$ cat src/rtl/keypad_pkg.sv
// Shared constants, debounce state encoding and matrix-position lookup for the keypad scanner.
package keypad_pkg;

  localparam int NUM_ROWS = 4;
  localparam int NUM_COLS = 3;
  localparam int NUM_KEYS = 12;

  localparam logic [3:0] KEY_0     = 4'd0;
  localparam logic [3:0] KEY_1     = 4'd1;
  localparam logic [3:0] KEY_2     = 4'd2;
  localparam logic [3:0] KEY_3     = 4'd3;
  localparam logic [3:0] KEY_4     = 4'd4;
  localparam logic [3:0] KEY_5     = 4'd5;
  localparam logic [3:0] KEY_6     = 4'd6;
  localparam logic [3:0] KEY_7     = 4'd7;
  localparam logic [3:0] KEY_8     = 4'd8;
  localparam logic [3:0] KEY_9     = 4'd9;
  localparam logic [3:0] KEY_HASH  = 4'd10;
  localparam logic [3:0] KEY_STAR  = 4'd11;
  localparam logic [3:0] CODE_NONE = 4'hF;

  typedef enum logic [1:0] {
    ST_RELEASED,
    ST_CONFIRM_PRESS,
    ST_PRESSED,
    ST_CONFIRM_RELEASE
  } db_state_e;

  // Rows 0-2 are the digit rows 1-3/4-6/7-9; row 3 is '*', '0', '#'.
  function automatic logic [3:0] key_index(input logic [1:0] row, input logic [1:0] col);
    logic [3:0] idx;
    case (row)
      2'd0:    idx = KEY_1 + {2'b00, col};
      2'd1:    idx = KEY_4 + {2'b00, col};
      2'd2:    idx = KEY_7 + {2'b00, col};
      default: begin
        case (col)
          2'd0:    idx = KEY_STAR;
          2'd1:    idx = KEY_0;
          default: idx = KEY_HASH;
        endcase
      end
    endcase
    return idx;
  endfunction

endpackage

$ cat src/rtl/keypad_row_scan.sv
// Row drive sequencer, column synchronizer and per-frame closure collector.
// Emits a one-cycle frame_valid on the last dwell cycle of row 3 with the whole-frame verdict.
module keypad_row_scan
  import keypad_pkg::*;
#(
  parameter int SCAN_DIV = 1000
) (
  input  logic       clock,
  input  logic       reset,
  input  logic [2:0] col,
  output logic [3:0] row,
  output logic       frame_valid,
  output logic       frame_none,
  output logic       frame_multi,
  output logic [3:0] frame_idx
);

  localparam int DW = $clog2(SCAN_DIV);

  logic [DW-1:0] div_q, div_d;
  logic [1:0]    row_q, row_d;
  logic [2:0]    sync1_q, sync2_q;
  logic [1:0]    hits_q, hits_d;
  logic [3:0]    idx_q, idx_d;

  logic       dwell_end;
  logic [2:0] closed;
  logic [1:0] row_hits;
  logic [1:0] col_sel;
  logic [2:0] hit_sum;
  logic [1:0] tot_hits;
  logic [3:0] idx_sel;

  always_comb begin
    dwell_end = (div_q == DW'(SCAN_DIV - 1));
    div_d     = dwell_end ? '0 : div_q + DW'(1);
    row_d     = dwell_end ? row_q + 2'd1 : row_q;

    closed   = ~sync2_q;
    row_hits = {1'b0, closed[0]} + {1'b0, closed[1]} + {1'b0, closed[2]};
    col_sel  = closed[0] ? 2'd0 : (closed[1] ? 2'd1 : 2'd2);
    // Hit count saturates at 2: anything beyond one closure is already MULTI.
    hit_sum  = {1'b0, hits_q} + {1'b0, row_hits};
    tot_hits = (hit_sum >= 3'd2) ? 2'd2 : hit_sum[1:0];
    idx_sel  = (hits_q == 2'd1) ? idx_q : key_index(row_q, col_sel);

    hits_d = hits_q;
    idx_d  = idx_q;
    if (dwell_end) begin
      if (row_q == 2'd3) begin
        hits_d = 2'd0;
        idx_d  = CODE_NONE;
      end else begin
        hits_d = tot_hits;
        idx_d  = idx_sel;
      end
    end

    frame_valid = dwell_end && (row_q == 2'd3);
    frame_none  = (tot_hits == 2'd0);
    frame_multi = (tot_hits == 2'd2);
    frame_idx   = idx_sel;
    row         = ~(4'b0001 << row_q);
  end

  always_ff @(posedge clock or negedge reset) begin
    if (!reset) begin
      div_q   <= '0;
      row_q   <= 2'd0;
      sync1_q <= 3'b111;
      sync2_q <= 3'b111;
      hits_q  <= 2'd0;
      idx_q   <= CODE_NONE;
    end else begin
      div_q   <= div_d;
      row_q   <= row_d;
      sync1_q <= col;
      sync2_q <= sync1_q;
      hits_q  <= hits_d;
      idx_q   <= idx_d;
    end
  end

endmodule

$ cat src/rtl/keypad_scanner.sv
// 4x3 keypad front end: frame debounce FSM producing one-hot Key, binary Code and press/release strobes.
// Optional auto-repeat of key_press while held is enabled by defining KEYPAD_REPEAT_EN.
module keypad_scanner
  import keypad_pkg::*;
#(
  parameter int SCAN_DIV       = 1000,
  parameter int DEBOUNCE_SCANS = 4,
  parameter int REPEAT_SCANS   = 250
) (
  input  logic        clock,
  input  logic        reset,
  input  logic [2:0]  Col,
  output logic [3:0]  Row,
  output logic [11:0] Key,
  output logic [3:0]  Code,
  output logic        key_press,
  output logic        key_release
);

`ifdef KEYPAD_REPEAT_EN
  localparam bit REP_EN = 1'b1;
`else
  localparam bit REP_EN = 1'b0;
`endif

  localparam int CW = $clog2(DEBOUNCE_SCANS + 1);
  localparam int RW = $clog2(REPEAT_SCANS + 1);

  logic       frame_valid, frame_none, frame_multi;
  logic [3:0] frame_idx;

  keypad_row_scan #(.SCAN_DIV(SCAN_DIV)) u_scan (
    .clock       (clock),
    .reset       (reset),
    .col         (Col),
    .row         (Row),
    .frame_valid (frame_valid),
    .frame_none  (frame_none),
    .frame_multi (frame_multi),
    .frame_idx   (frame_idx)
  );

  db_state_e   state_q, state_d;
  logic [3:0]  cand_q, cand_d;
  logic [CW-1:0] cnt_q, cnt_d;
  logic [RW-1:0] rep_q, rep_d;
  logic [11:0] key_q, key_d;
  logic [3:0]  code_q, code_d;
  logic        press_q, press_d, release_q, release_d;

  logic          is_key, hit_cand, accept, drop;
  logic [CW-1:0] cnt_inc;
  logic [RW-1:0] rep_inc;

  always_comb begin
    state_d   = state_q;
    cand_d    = cand_q;
    cnt_d     = cnt_q;
    rep_d     = rep_q;
    key_d     = key_q;
    code_d    = code_q;
    press_d   = 1'b0;
    release_d = 1'b0;
    accept    = 1'b0;
    drop      = 1'b0;

    is_key   = !frame_none && !frame_multi;
    hit_cand = is_key && (frame_idx == cand_q);
    cnt_inc  = (cnt_q == CW'(DEBOUNCE_SCANS)) ? cnt_q : cnt_q + CW'(1);
    rep_inc  = rep_q + RW'(1);

    if (frame_valid) begin
      case (state_q)
        ST_RELEASED: begin
          if (is_key) begin
            cand_d = frame_idx;
            cnt_d  = CW'(1);
            if (DEBOUNCE_SCANS == 1) accept = 1'b1;
            else                     state_d = ST_CONFIRM_PRESS;
          end
        end
        ST_CONFIRM_PRESS: begin
          if (hit_cand) begin
            cnt_d = cnt_inc;
            if (cnt_inc >= CW'(DEBOUNCE_SCANS)) accept = 1'b1;
          end else if (is_key) begin
            cand_d = frame_idx;
            cnt_d  = CW'(1);
          end else begin
            state_d = ST_RELEASED;
          end
        end
        ST_PRESSED: begin
          if (hit_cand) begin
            // Repeat counter restarts after each pulse, so it never overflows.
            if (rep_inc >= RW'(REPEAT_SCANS)) begin
              rep_d   = '0;
              press_d = REP_EN;
            end else begin
              rep_d = rep_inc;
            end
          end else begin
            rep_d = '0;
            cnt_d = CW'(1);
            if (DEBOUNCE_SCANS == 1) drop = 1'b1;
            else                     state_d = ST_CONFIRM_RELEASE;
          end
        end
        ST_CONFIRM_RELEASE: begin
          if (hit_cand) begin
            state_d = ST_PRESSED;
          end else begin
            cnt_d = cnt_inc;
            if (cnt_inc >= CW'(DEBOUNCE_SCANS)) drop = 1'b1;
          end
        end
        default: state_d = ST_RELEASED;
      endcase
    end

    if (accept) begin
      state_d = ST_PRESSED;
      key_d   = 12'b1 << frame_idx;
      code_d  = frame_idx;
      press_d = 1'b1;
      rep_d   = '0;
    end
    if (drop) begin
      state_d   = ST_RELEASED;
      key_d     = '0;
      code_d    = CODE_NONE;
      release_d = 1'b1;
    end
  end

  always_ff @(posedge clock or negedge reset) begin
    if (!reset) begin
      state_q   <= ST_RELEASED;
      cand_q    <= CODE_NONE;
      cnt_q     <= '0;
      rep_q     <= '0;
      key_q     <= '0;
      code_q    <= CODE_NONE;
      press_q   <= 1'b0;
      release_q <= 1'b0;
    end else begin
      state_q   <= state_d;
      cand_q    <= cand_d;
      cnt_q     <= cnt_d;
      rep_q     <= rep_d;
      key_q     <= key_d;
      code_q    <= code_d;
      press_q   <= press_d;
      release_q <= release_d;
    end
  end

  assign Key         = key_q;
  assign Code        = code_q;
  assign key_press   = press_q;
  assign key_release = release_q;

endmodule
$ cat config.mk
export PLATFORM = asap7
export DESIGN_NAME = keypad_scanner
export DESIGN_NICKNAME = d
export VERILOG_FILES = /design/src/rtl/keypad_pkg.sv /design/src/rtl/keypad_row_scan.sv /design/src/rtl/keypad_scanner.sv
export SDC_FILE = /design/constraint.sdc
export NUM_CORES = 1
export LEC_CHECK = 0
export ABC_AREA = 1
export CORE_AREA = 3 3 13.7 13.9
export CORNER = TC
export CTS_CLUSTER_DIAMETER = 8
export DETAILED_ROUTE_END_ITERATION = 6
export DIE_AREA = 0 0 16.7 16.9
export DONT_BUFFER_PORTS = 1
export GPL_ROUTABILITY_DRIVEN = 0
export HOLD_SLACK_MARGIN = 2.0
export RECOVER_POWER = 100
export SYNTH_ARGS = -nofsm -noshare
export SYNTH_HDL_FRONTEND = slang
export SYNTH_SLANG_ARGS = --single-unit
$ cat constraint.sdc
# times in ps, capacitances in fF
create_clock -name clock -period 470 [get_ports clock]
set_clock_uncertainty 10 [all_clocks]
set_input_delay 23.5 -clock clock [delete_from_list [all_inputs] [get_ports clock]]
set_output_delay 23.5 -clock clock [all_outputs]
set_load 2 [all_outputs]
# Yosys cells after proc, flatten, opt, wreduce, memory -nomap -nowiden
# Index checks and enable logic that the tools add are counted.
# classes
n_addsub	9
magnitude_cmp	2
n_eq_ne	20
shifts	2
n_mux	40
bitwise	2
reduce_logical	15
# op_table
cell	n
12-bit two-way mux	2
2-bit two-way mux	12
4-bit two-way mux	6
4-bit inequality test, second input constant	5
4-bit one-hot mux with 2 select lines	2
3-bit two-way mux	5
3-bit one-hot mux with 4 select lines	1
4-bit one-hot mux with 3 select lines	1
1-bit by 4-bit << shifter with 12-bit output, first input constant	1
10-bit by 1-bit adder with 10-bit output, second input constant	1
10-bit equality test, second input constant	1
2-bit equality test, second input constant	5
10-bit two-way mux	1
1-bit two-way mux	9
3-bit by 2-bit adder with 4-bit output, first input constant	2
2-bit by 1-bit equality test with 1-bit output, second input constant	4
2-bit logical NOT	4
2-bit one-hot mux with 4 select lines	1
2-bit inequality test, second input constant	3
3-bit AND reduction	2
6-bit AND reduction	1
4-bit equality test	1
4-bit inverter	1
2-bit nonzero test	2
other kinds (14)	17
# totals
regBits	51
input_bits	5
output_inout_bits	22
wordCells	103

# Depth between registers and ports, before layout
# Gate-level depths: netlist (run 1).
# logic_depth
word_depth	15
depth_mapped	14

# Hierarchy
# Synthesis (run 1) repeated with hierarchy kept, for this count alone.
# hier_totals
cells_unflattened	321
area_unflattened_um2	44.338
# by_module_without_submodules
module	n_inst	cells_per_inst	area_per_inst_um2	seq_area_each_um2
keypad_scanner	1	173	23.357	10.235
keypad_row_scan	1	148	20.981	9.098

# Least setup slack after synthesis (run 1)
# OpenSTA, ideal clock, no wires.
# synth_timing
path_kind	reg2reg
startpoint	register u_scan.hits_q[1]
endpoint	register key_q[0] (netlist: Key[0])
setup_time_ps	28.4
arrival_ps	345.1
required_time_ps	431.6
slack_ps	86.5
stages_incl_launch_ff	12
n_path_buf	0
path_cell_list	DFFASRHQNx1 > INVx3 > NOR2x2 > NAND2x1 > OAI21x1 > XOR2x2 > NOR3x2 > NAND3x2 > OAI21x1 > INVx4 > NAND2x1 > OAI21x1
# synth_via
elab_chain_cells	11
elab_cells_between_ends	22
# synth_lines
item	line	text
start: declaration	keypad_row_scan.sv:23	logic [1:0] hits_q, hits_d;
start signal: assignment	keypad_row_scan.sv:79	hits_q <= hits_d;
2-bit by 2-bit adder with 3-bit output	keypad_row_scan.sv:43	hit_sum = {1'b0, hits_q} + {1'b0, row_hits};
3-bit by 2-bit greater-or-equal comparator with 1-bit output	keypad_row_scan.sv:44	tot_hits = (hit_sum >= 3'd2) ? 2'd2 : hit_sum[1:0];
2-bit two-way mux	keypad_row_scan.sv:44	
2-bit equality test or 2-bit logical NOT (tied branches)	keypad_row_scan.sv:61, keypad_row_scan.sv:60	
1-bit logical NOT	keypad_scanner.sv:67	is_key = !frame_none && !frame_multi;
1-bit logical AND	keypad_scanner.sv:67	
1-bit logical AND	keypad_scanner.sv:68	hit_cand = is_key && (frame_idx == cand_q);
1-bit two-way mux, on equally long branches	keypad_scanner.sv:110, keypad_scanner.sv:83	
1-bit two-way mux	keypad_scanner.sv:73	case (state_q)
1-bit two-way mux	keypad_scanner.sv:72	if (frame_valid) begin
12-bit two-way mux or 2-bit nonzero test (tied branches)	--	
end signal: assignment	keypad_scanner.sv:151	key_q <= key_d;
end: declaration	keypad_scanner.sv:47	logic [11:0] key_q, key_d;
# Several ways; a longest one is shown, not always the timed one. The select of a mux whose other input is x is not followed.
# A chain may end at the register's enable or synchronous reset.

# Worst setup path in the final report (run 1)
# layout_timing
startpoint	register u_scan.hits_q[0]
endpoint	register key_q[11] (netlist: Key[11])
# The elaborated chain is that of the path after synthesis.

==> impl_summary.md, run 1 <==
Route
After detailed routing, the number of remaining DRC violations is 0. The final routed wirelength across all metal layers is 814 um. The detailed router placed 2817 vias in this run. The number of nets still failing antenna checks after routing is 0.

After detailed routing, the average wire length per cell comes to 1.73 um. The sum of routed wire segments on M2 is 337 um. After the first detailed-routing iteration, the DRC count stood at 75. The M4 layer wire length in the routed design is 68 um.

For this run, the detailed router's first-pass iteration total came to 3. The M3 wirelength from detailed routing is 394 um. In the routed layout, each cell is associated on average with a via count of 5.99.

Cells and area
Summing all multi-input logic gate instances after layout gives 21.4 sq um. In the final layout, flip-flops and latches occupy 19.3 sq um. In the layout the commonest cells are 56 x INVx1, 51 x DFFASRHQNx1, 51 x TIEHIx1. The layout cell share with drive strength beyond 1 is 0.173. In the final design database the tool counted 396 nets. Fill cells in the final layout number 604. The utilization after layout is 0.452. Compared with the post-synthesis result, the final layout area differs by 13.7%. Leaving out fill and tap cells, the most frequent cell in the layout is INVx1. After routing the design area is 50.7 sq um. The number of antenna repair diodes is 0.

Global routing
In the global route stage, M2 resource usage came out at 0.0835. The maximum number of pins on one net before global-route repair is 52. The final global-route overflow total is 0.

For this run, global-route usage on M4 was measured as 0.0138. The via count of the first global-routing pass is 2669. The M3 usage is 0.0707. The overall routing resource usage is 0.0362. The global-route wire length before repair is 1370 um. After global routing, the most crowded layer is M2.

Floorplanning
The height of the chip is 16.9 um. The die footprint is 282 sq um. The width of the chip is 16.7 um. The initial core utilization is 0.398. The boundary pin count is 27.

The total core area is 112 sq um. In this run the core area contains 39 standard-cell rows.

STA
The slack of the critical path is 40.0 ps. The minimum clock period is 430 ps. The number of hold violations in the final report was 0.

The post-route setup TNS is 0 ps. The final max-slew violation count is 0. The worst slew slack as a fraction of its limit is 0.200. For the pin with the worst max-slew slack, the measured transition is 256 ps. The number of failing setup endpoints in the final timing report is 0. Final hold analysis gives a worst-case slack of 17.7 ps. Setup repair after global routing left no endpoint under its margin.

Based on the critical path, the design can be clocked at up to 2330 MHz. The final cycle utilization of the critical path is 0.915.

Critical path
The worst endpoint required time is 514 ps. Along the worst path, the maximum fanout reaches 9. The type of the setup path with the least slack is flop to flop.

The endpoint type of the worst setup path is a flop. Data on the critical path arrives at its endpoint at 474 ps. STA classifies the critical path startpoint as a flop.

Yosys
The number of different library cells used by synthesis comes to 35. A synthesized cell averages 0.140 sq um. The post-synth design cell area is 44.6 sq um. The total number of yosys warnings is 1. Sorting the synthesized cells by area gives the leading types as DFFASRHQNx1 43%, NAND2x1 7.9%, OAI21x1 6.8%. The register area share after synthesis is 0.434. The dominant register cell in the synthesized netlist is DFFASRHQNx1. After synthesis the netlist holds a flip-flop and latch count of 51. The top cell type's share of synthesized area is 0.434. The largest area contributor in the synthesized netlist is DFFASRHQNx1. The cell count after synthesis is 318. The share of synthesized registers carrying an async set or reset is 1.00.

Power and ir drop
The switching share of power is 0.357. For this design the static power due to leakage is 35.3 nW. The share of total power dissipated in combinational logic is 0.125. The worst supply voltage drop on vdd is 1.46 mV. The power spent charging and discharging nets is 0.0589 mW. The share of total power dissipated in sequential elements is 0.462. The power per standard cell area is 3260 nW/um^2. The internal power of the cells totals 0.106 mW. Of the total power, the clock network draws 0.413.

Clocking
The later pin in the worst-skew pair is clocked with a latency of 60 ps. The number of buffers between clock root and the deepest sink is 2. TritonCTS built the clock tree. The clock net in this run drives a total of 51 sinks. Clock-pin slew was measured on the worst setup and hold paths at 31 ps. The clock root buffer is BUFx4.

The H-tree level count is 2. Clock tree synthesis inserted a total of 5 buffers.

Flow run
Across the run, the number of max-cap violations was 0.

Place
The post-place setup slack is 40.0 ps. After detailed placement, the total cell area comes to 48.6 sq um. The post-DP HPWL is 634 um. In this run the tool buffered the top-level ports with 0 buffer cells.

Hold path
In this run the worst hold path is classified as primary input to flop.

Run status
The flow ran to the end, and the final reports show no timing, DRC or antenna violations.
[flip-flops by register name, indices dropped and copies added (netlist names)]
signal	cells
cand_q	4
Key	12
key_release	1
u_scan.idx_q	4
key_press	1
u_scan.div_q	10
cnt_q	3
u_scan.hits_q	2
u_scan.row_q	2
Code	4
u_scan.sync1_q	3
u_scan.sync2_q	3
state_q	2
[synthesized netlist by cell type, drive strengths merged (2+ instances only)]
| master | n |
|---|---|
| BUF | 5 |
| NOR2 | 33 |
| NAND2 | 42 |
| AOI21 | 13 |
| DFFASRHQN | 51 |
| AND3 | 14 |
| OAI22 | 6 |
| AND2 | 10 |
| AO22 | 2 |
| INV | 62 |
| OA21 | 9 |
| AO21 | 6 |
| NOR3 | 3 |
| NAND3 | 4 |
| XOR2 | 15 |
| AOI22 | 5 |
| AND4 | 3 |
| OR3 | 5 |
| OAI21 | 26 |
[per-stage QoR]
stage / power (mW) / cells
5_1_grt: 0.172 / 470
6_report: 0.165 / 470
3_3_place_gp: 0.0941 / 443
3_5_place_dp: 0.0942 / 443
2_1_floorplan: 0.0932 / 368
4_1_cts: 0.167 / 470
[critical path, cell delays in order, from the launching register on]
cell and delay (ps):
DFFASRHQNx1 104, NOR2x2 32, NOR2x1 17, AOI21x1 43, XOR2x1 37, OAI21x1 27, INVx3 15, NAND3x1 21
OAI21x1 45, INVx4 29, NAND2x1 22, OAI21x1 14
[cell families (layout without fill, tap and decap cells)]
group                     Yosys count  in the layout  synth area share
other                               1             51          0.000982
AOI/OAI and AO/OA                  68             68             0.179
and+or+nand+nor                   116            116             0.252
buffers and inverters              67             91            0.0789
DFF                                51             51             0.434
xor gates and xnor gates           15             15            0.0550
[path summary, 6_finish.rpt]
check / startpoint / end / slack, ps / depth (start not counted)
max in group asynchronous: reset / u_scan.sync2_q[2] / 287 / 4
setup reg to reg: u_scan.hits_q[0] / Key[11] / 40 / 11
hold reg to reg: u_scan.sync1_q[0] / u_scan.sync2_q[0] / 36 / 1
setup / recovery: u_scan.hits_q[0] / Key[11] / 40 / 11
hold / removal: Col[0] / u_scan.sync1_q[0] / 18 / 5
min in group asynchronous: reset / key_press / 47 / 4
[final cells by class]
type	count	area share
clock buffer	6	0.0115
clock inverter	2	0.00777
inverter	62	0.0573
multi-input combinational	199	0.422
sequential	51	0.382
tap	78	0.0449
tie	51	0.0440
timing repair buffer	21	0.0314
[layer usage]
metal / vias up / part of all wire
M5: 0 / 0.016
M6: 0 / 0
M2: 1591 / 0.41
M1: 1094 / -
M7: - / 0
M4: 15 / 0.084
M3: 117 / 0.48
[what timing repair did]
item | CTS | global route
setup buffers | 0 | 0
hold endpoints to repair | 54 | 0
hold buffers | 19 | 0
[power groups by stage]
stage,Sequential (mW),Clock (mW),Combinational (mW)
floorplan,0.0786,0,0.0146
global placement,0.0789,0,0.0152
detailed placement,0.0789,0,0.0152
CTS,0.0762,0.0699,0.0212
global route,0.0762,0.0732,0.0221
finish,0.0762,0.0682,0.0205
(Power assumes the default switching activity.)
==> run 2: changes to the inputs <==
--- a/config.mk
+++ b/config.mk
@@ -6,11 +6,11 @@
 export NUM_CORES = 1
 export LEC_CHECK = 0
 export ABC_AREA = 1
-export CORE_AREA = 3 3 13.7 13.9
+export CORE_AREA = 3 3 12.8 14.9
 export CORNER = TC
 export CTS_CLUSTER_DIAMETER = 8
 export DETAILED_ROUTE_END_ITERATION = 6
-export DIE_AREA = 0 0 16.7 16.9
+export DIE_AREA = 0 0 15.8 17.9
 export DONT_BUFFER_PORTS = 1
 export GPL_ROUTABILITY_DRIVEN = 0
 export HOLD_SLACK_MARGIN = 2.0
==> run 2 against run 1 <==
Against the previous run: via count is 4.3% lower; cell count rose by 1.5%; routed wire length shrank 2.6%; clock-buffer cell count up 1; hold slack better by 2.8 ps; critical path type unchanged; critical endpoint is now Key[9]; largest cell class unchanged; highest routed layer unchanged.
==> impl_summary.md, run 2 (synthesis results as in run 1) <==
Critical path
The worst setup path is captured at a flop. The type of the setup path with the least slack is flop to flop. The worst register-to-register path begins at u_scan.hits_q[0]. The critical path startpoint is u_scan.hits_q[0].

The worst setup path is launched from a flop. In this run the critical register-to-register path is captured at Key[9]. The worst endpoint required time is 512 ps. The depth of the worst register-to-register path is 11. The critical path data arrival time is 472 ps. The top fanout value on the critical path is 9. In this run the register-to-register setup slack is 40 ps.

Cells and area
Once layout is complete, the utilization of the core stands at 0.448. The register with the most flip-flops in the layout has 12 of them. The number of antenna repair diodes is 0. Once layout is complete, the cells apart from fillers number 477. From synthesis to final layout, the design area changed by 14.0%. The library cell used most frequently in the layout, excluding fill and tap cells, is INVx1.

Of the cells placed in the final design, the portion with a size suffix greater than 1 is 0.169. In the layout the commonest cells are 57 x INVx1, 51 x DFFASRHQNx1, 51 x TIEHIx1. The net count of the finished layout is 396.

Route
In this run, the number of DRC markers left after iteration 0 of detailed routing was 61. Dividing the detail-routed wire length by the instance count gives 1.66 um. The number of detailed-routing iterations run before antenna repair is 2. The mean number of vias per cell is 5.65. The total number of vias is 2695. The final routed wirelength across all metal layers is 793 um. The number of nets still failing antenna checks after routing is 0. The number of remaining DRC errors is 0.

Clocking
The clock reaches the later pin of the worst-skew pair after 58 ps. The number of hold buffers added after CTS was 18. The number of clock sinks is 51. The H-tree level count is 2. The clock root buffer is BUFx4. Counting along the longest clock path gives a buffer depth of 2. In this run, CTS created clock tree buffers numbering 5. In this run the post-CTS setup repair buffer count came out at 0.

After clock tree synthesis, the clock-pin slew on the worst setup and hold paths is 26 ps. TritonCTS built the clock tree.

STA
Setup repair after global routing left no endpoint under its margin. The top achievable clock speed is 2330 MHz. For the final routed database, the setup TNS stands at 0 ps.

At the pin with the least slew margin, the transition time is 256 ps. In the finished design, the share of the clock period the worst path needs comes to 0.914. The final max-slew violation count is 0. On the final layout, the worst hold slack is 20.5 ps. Setup violations remaining at the end of the flow were counted as 0. The worst path in the final design needs a cycle of 430 ps, including I/O delays and setup. The worst slew slack as a fraction of its limit is 0.199.

The number of hold violations in the final report was 0.

Flow run
The tool flagged a number of max-cap violations equal to 0.

Hold path
The cell count of the worst hold path is 5. The tightest min-delay check is of the primary input to flop type. The worst hold path terminates at u_scan.sync1_q[1]. In this run the most critical hold path is launched from Col[1].

Floorplanning
The die is 15.8 um wide. The number of rows created at floorplan is 43. The die footprint is 283 sq um. The total core area is 113 sq um. The boundary pin count is 27. The height of the chip is 17.9 um. The initial core utilization is 0.393.

Global routing
In the global route stage, overall resource usage came out at 0.0352. The via count of the first global-routing pass came to 2546. Global routing finished with a remaining overflow of 0. The global-route wire length before repair is 1310 um.

Entering global routing, the biggest net connects 52 pins.

Run status
The run finished with clean final reports.

Power and ir drop
IR analysis of the VDD net gives a maximum drop of 1.59 mV. The power per standard cell area is 3370 nW/um^2. The design draws 0.171 mW.

The leakage component of the power is 35.6 nW.

Place
The quantity of I/O buffers inserted on ports is 0. After legalization and detailed placement, the total HPWL measured 627 um. Counting tap cells, the placed design contains a total of 452 instances.
[run 2: how the worst max path moves through the flow]
| stage | cells after the start | to | slack, ps |
|---|---|---|---|
| floorplan | 11 | Key[0] | 86 |
| global placement | 10 | Code[3] | 58 |
| detailed placement | 10 | Code[3] | 51 |
| CTS | 11 | Key[11] | 50 |
| global route | 11 | Key[11] | 20 |
| finish | 11 | Key[9] | 40 |
[run 2: through the flow]
step	cell area, sq um	setup WS [ps]
after CTS	51.2	49.7
final	50.8	40.4
after global routing	50.8	19.8
after global placement	48.9	57.6
after detailed placement	48.9	51.2
after floorplan	46.7	86.5
[run 2: critical path: stages (launching register included)]
cell and delay, ps:
DFFASRHQNx1 100, NOR2x1 43, NOR2x1 19, AOI21x1 42
XOR2x1 36, OAI21x1 26, INVx3 15, NAND3x1 21
OAI21x1 45, INVx4 28, NAND2x1 21, OAI21x1 13
[run 2: power by group]
part	internal (mW)	switching (mW)	leakage, nW
Combinational	0.00662	0.0139	26.8
Sequential	0.0755	0.000886	7.60
Clock	0.0354	0.0387	1.14
Total	0.118	0.0535	35.6
[run 2: final cells by class]
cell class,instances,area [sq um]
fill,607,62.7
multi-input combinational,199,21.4
sequential,51,19.3
inverter,62,2.89
tap,86,2.51
tie,51,2.23
timing repair buffer,21,1.59
clock buffer,7,0.889
[run 2: layer usage]
| metal | wire, um | global-route usage | part of all wire | vias to the layer above |
|---|---|---|---|---|
| M1 | - | - | - | 1095 |
| M2 | 336 | 0.0788 | 0.42 | 1506 |
| M3 | 372 | 0.0681 | 0.47 | 86 |
| M4 | 74 | 0.0166 | 0.093 | 8 |
| M5 | 10 | 0.00751 | 0.013 | 0 |
| M6 | 0 | 0 | 0 | 0 |
| M7 | 0 | 0 | 0 | - |
==> run 3: changes to the inputs <==
--- a/config.mk
+++ b/config.mk
@@ -17,4 +17,6 @@
 export RECOVER_POWER = 100
 export SYNTH_ARGS = -nofsm -noshare
 export SYNTH_HDL_FRONTEND = slang
+export SYNTH_HIERARCHICAL = 1
+export SYNTH_MINIMUM_KEEP_SIZE = 0
 export SYNTH_SLANG_ARGS = --single-unit
==> run 3 against run 2 <==
Against the previous run: the run now ends with negative hold slack unresolved; sequential power barely moved; global-route usage fell by 0.25 points; critical path depth grew 3; synthesized area is 0.49% lower; total power about the same; synthesized cell count is 0.94% higher; cell area shrank 0.77%; maximum frequency decreased by 1.2%; critical path type unchanged; largest power group is now the clock network.
==> impl_summary.md, run 3 <==
Critical path
The top fanout value on the critical path is 14. The endpoint type of the worst setup path is a flop. In this run the critical register-to-register path is launched from u_scan/sync2_q[0]. At the worst endpoint, the arrival time is 465 ps.

The type of the setup path with the least slack is flop to flop. In this run the worst setup path begins at u_scan/sync2_q[0]. The worst setup path is launched from a flop. For the worst setup path, the data required time is 500 ps.

Place
During placement, the flow inserted port buffers numbering 0. Once placement completed, the tool counted placed cells totaling 454. The post-DP HPWL is 580 um.

Prior to clock tree synthesis, the placed netlist has a worst setup slack of 32.3 ps.

Route
After detailed routing, the number of remaining DRC violations is 0. The number of nets still failing antenna checks after routing is 0. After detailed routing, the number of vias per cell comes to 5.51. The number of detailed-routing iterations run before antenna repair is 4.

The final routed wire length divided by cell count is 1.51 um. For this block, the routed nets add up to 724 um of wire. In this run, the number of DRC markers left after iteration 0 of detailed routing was 65. For this block, the via count after detailed routing is 2635.

STA
The number of hold violations in the final report came to 8. Across all hold checks on the routed design, the worst slack comes to -5.21 ps. The final max-slew violation count is 0.

The post-route setup TNS is 0 ps. Static timing analysis puts the maximum clock frequency at 2300 MHz. The number of failing setup endpoints in the final timing report is 0.

The worst slew slack as a fraction of its limit is 0.193. For the pin with the worst max-slew slack, the measured transition is 258 ps. Setup repair after global routing left no endpoint under its margin. Dividing the final minimum period by the clock period gives 0.925. The minimum clock period is 435 ps. Once routing completed, OpenROAD measured the worst setup slack at 35.2 ps.

Yosys
The most repeated cell in the gate-level netlist after synthesis is INVx1. The register area share after synthesis is 0.436. Sorting the synthesized cells by area gives the leading types as DFFASRHQNx1 44%, NAND2x1 8.9%, OAI21x1 8.4%. The cell count after synthesis is 321. The area share of and/or/nand/nor cells after synthesis is 0.240. Of the total synthesized cell area, the portion taken by full adders, half adders and majority gates is 0. The average size of a mapped cell is 0.138 sq um. Counting flops and latches in the post-synthesis netlist gives 51. The post-synthesis cell type count is 34. After synthesis, the largest family of logic cells by area is simple AND/OR/NAND/NOR gates. After synthesis the cells add up to 44.3 sq um.

The total number of yosys warnings is 33. The post-synthesis share of cell area spent on xor and xnor gates is 0.0437. The synthesized design spends more area on one cell type than any other, namely DFFASRHQNx1.

The share of synthesized registers carrying an async set or reset is 1.00. Among all flip-flop cells after synthesis, the most frequent one is DFFASRHQNx1. After synthesis, the most frequently instantiated cells are 61 x INVx1, 51 x DFFASRHQNx1, 45 x NAND2x1.

The share of synthesized area in the top cell type comes to 0.436. The share of the synthesized area in compound gates (AO/OA/AOI/OAI) came to 0.188.

Global routing
The global-route wire length before repair is 1230 um. The via count of the first global-routing pass is 2624. The maximum number of pins on one net before global-route repair is 52. The final global-route overflow total is 0.

The overall routing resource usage is 0.0327.

Run status
The checks that failed: negative hold slack. The run finished, with violations left.

Cells and area
The top cell types in the final layout, fill and taps aside, are 63 x INVx1, 51 x DFFASRHQNx1, 51 x TIEHIx1. The most common library cell in the layout ignoring fill and taps is INVx1. The area of all sequential standard cells is 19.3 sq um. Measured on the finished design, the core utilization comes to 0.444. Relative to the synthesized area, the layout overhead comes to 13.7%. The multi-input logic area is 20.7 sq um. Counting the fill cells in the layout gives 606.

The number of flip-flops in the largest register is 12. The number of antenna diodes in the final layout is 0. The final layout contains 396 nets.

The finished layout holds 478 standard cells, fillers aside. The layout cell share with drive strength beyond 1 is 0.158.

Floorplanning
The initial core utilization is 0.391. The total core area is 113 sq um. 27 I/O pins were placed.

The die covers 283 sq um. The height of the chip is 17.9 um. The width of the chip is 15.8 um.

After floorplanning, the core was divided into 43 placement rows.

Power and ir drop
Of the total power, the clock network draws 0.451. The part of the power in registers is 0.445. The power spent charging and discharging nets is 0.0543 mW.

The internal power of the cells totals 0.117 mW. The leakage component of the power is 35.8 nW. The combinational power share is 0.104.

The worst supply voltage drop on vdd is 1.13 mV. In this run the power density over the cells is 3400 nW/um^2. The switching share of power is 0.317.

Clocking
The number of clock sinks is 51. Post-CTS repair changed the size of 0 cells. The TritonCTS clock tree is built.

Clock-pin slew was measured on the worst setup and hold paths at 32 ps. The total setup buffers inserted after CTS is 0. In this run, CTS created clock tree buffers numbering 5. The H-tree level count is 2. The clock latency of the later-clocked register in the worst-skew pair is 61 ps. The longest clock path from root to sink contains 2 buffers. The clock root buffer is BUFx4.

Flow run
The max-cap violation count is 0.

Hold path
The class of the worst hold path is primary input to async pin.
run 3: final timing paths:
kind,to,depth (start not counted),slack (ps)
min in group clock,u_scan/sync1_q[0],5,21
setup / recovery,Key[0],14,35
hold / removal,Key[11],1,-5
setup reg to reg,Key[0],14,35
max in group asynchronous,u_scan/idx_q[2],1,336
hold reg to reg,u_scan/sync2_q[2],1,36
run 3: final cells by class:
cell class                      instances  share of cell area
Multi-Input combinational cell        193               0.410
Sequential cell                        51               0.384
Inverter                               66              0.0581
Tap cell                               86              0.0498
Tie cell                               51              0.0443
Timing Repair Buffer                   23              0.0350
Clock buffer                            7              0.0176
Clock inverter                          1             0.00145
run 3: cells by family after synthesis:
family / after synthesis
xor gates and xnor gates: 12
buffers and inverters: 75
and+or+nand+nor: 107
DFF: 51
AOI/OAI and AO/OA: 74
other: 2
run 3: timing repair:
action,4_1_cts,5_1_grt
hold buffers,16,0
hold endpoints to repair,54,0
setup endpoints to repair,0,0
run 3: power by group through the flow:
| stage | sequential, mW | clock (mW) | combinational (mW) |
|---|---|---|---|
| after floorplan | 0.0784 | 0 | 0.0126 |
| after global placement | 0.0787 | 0 | 0.0128 |
| after detailed placement | 0.0787 | 0 | 0.0129 |
| after CTS | 0.0761 | 0.0791 | 0.0178 |
| after global routing | 0.0761 | 0.0826 | 0.0192 |
| final | 0.0761 | 0.0772 | 0.0178 |
run 3: layer usage:
layer  global-route usage  wire, um  vias up
M1                      -         -     1062
M2                 0.0669       277     1496
M3                 0.0667       367       64
M4                 0.0177        68       13
M5                0.00751        11        0
M6                      0         0        0
M7                      0         0        -
run 3: critical path, stage by stage, from the launching register on:
cell and delay (ps):
DFFASRHQNx1 90, INVx1 36, NAND2x1 21, NAND2x1 17, OAI21x1 13, OAI21x1 18, INVx1 16, XOR2x2 40
NAND2x1 12, NOR2x1 16, AOI21x1 23, OAI21x1 28, BUFx3 43, NAND2x1 19, OAI21x1 10
run 3: through the flow:
step           area, sq um  power [mW]  hold WS [ps]
3_5_place_dp          48.6      0.0916         -5.61
6_report              50.4       0.171         -5.21
3_3_place_gp          48.6      0.0915         -5.66
5_1_grt               50.4       0.178          3.67
2_1_floorplan         46.5      0.0910         -13.2
4_1_cts               50.7       0.173          3.46
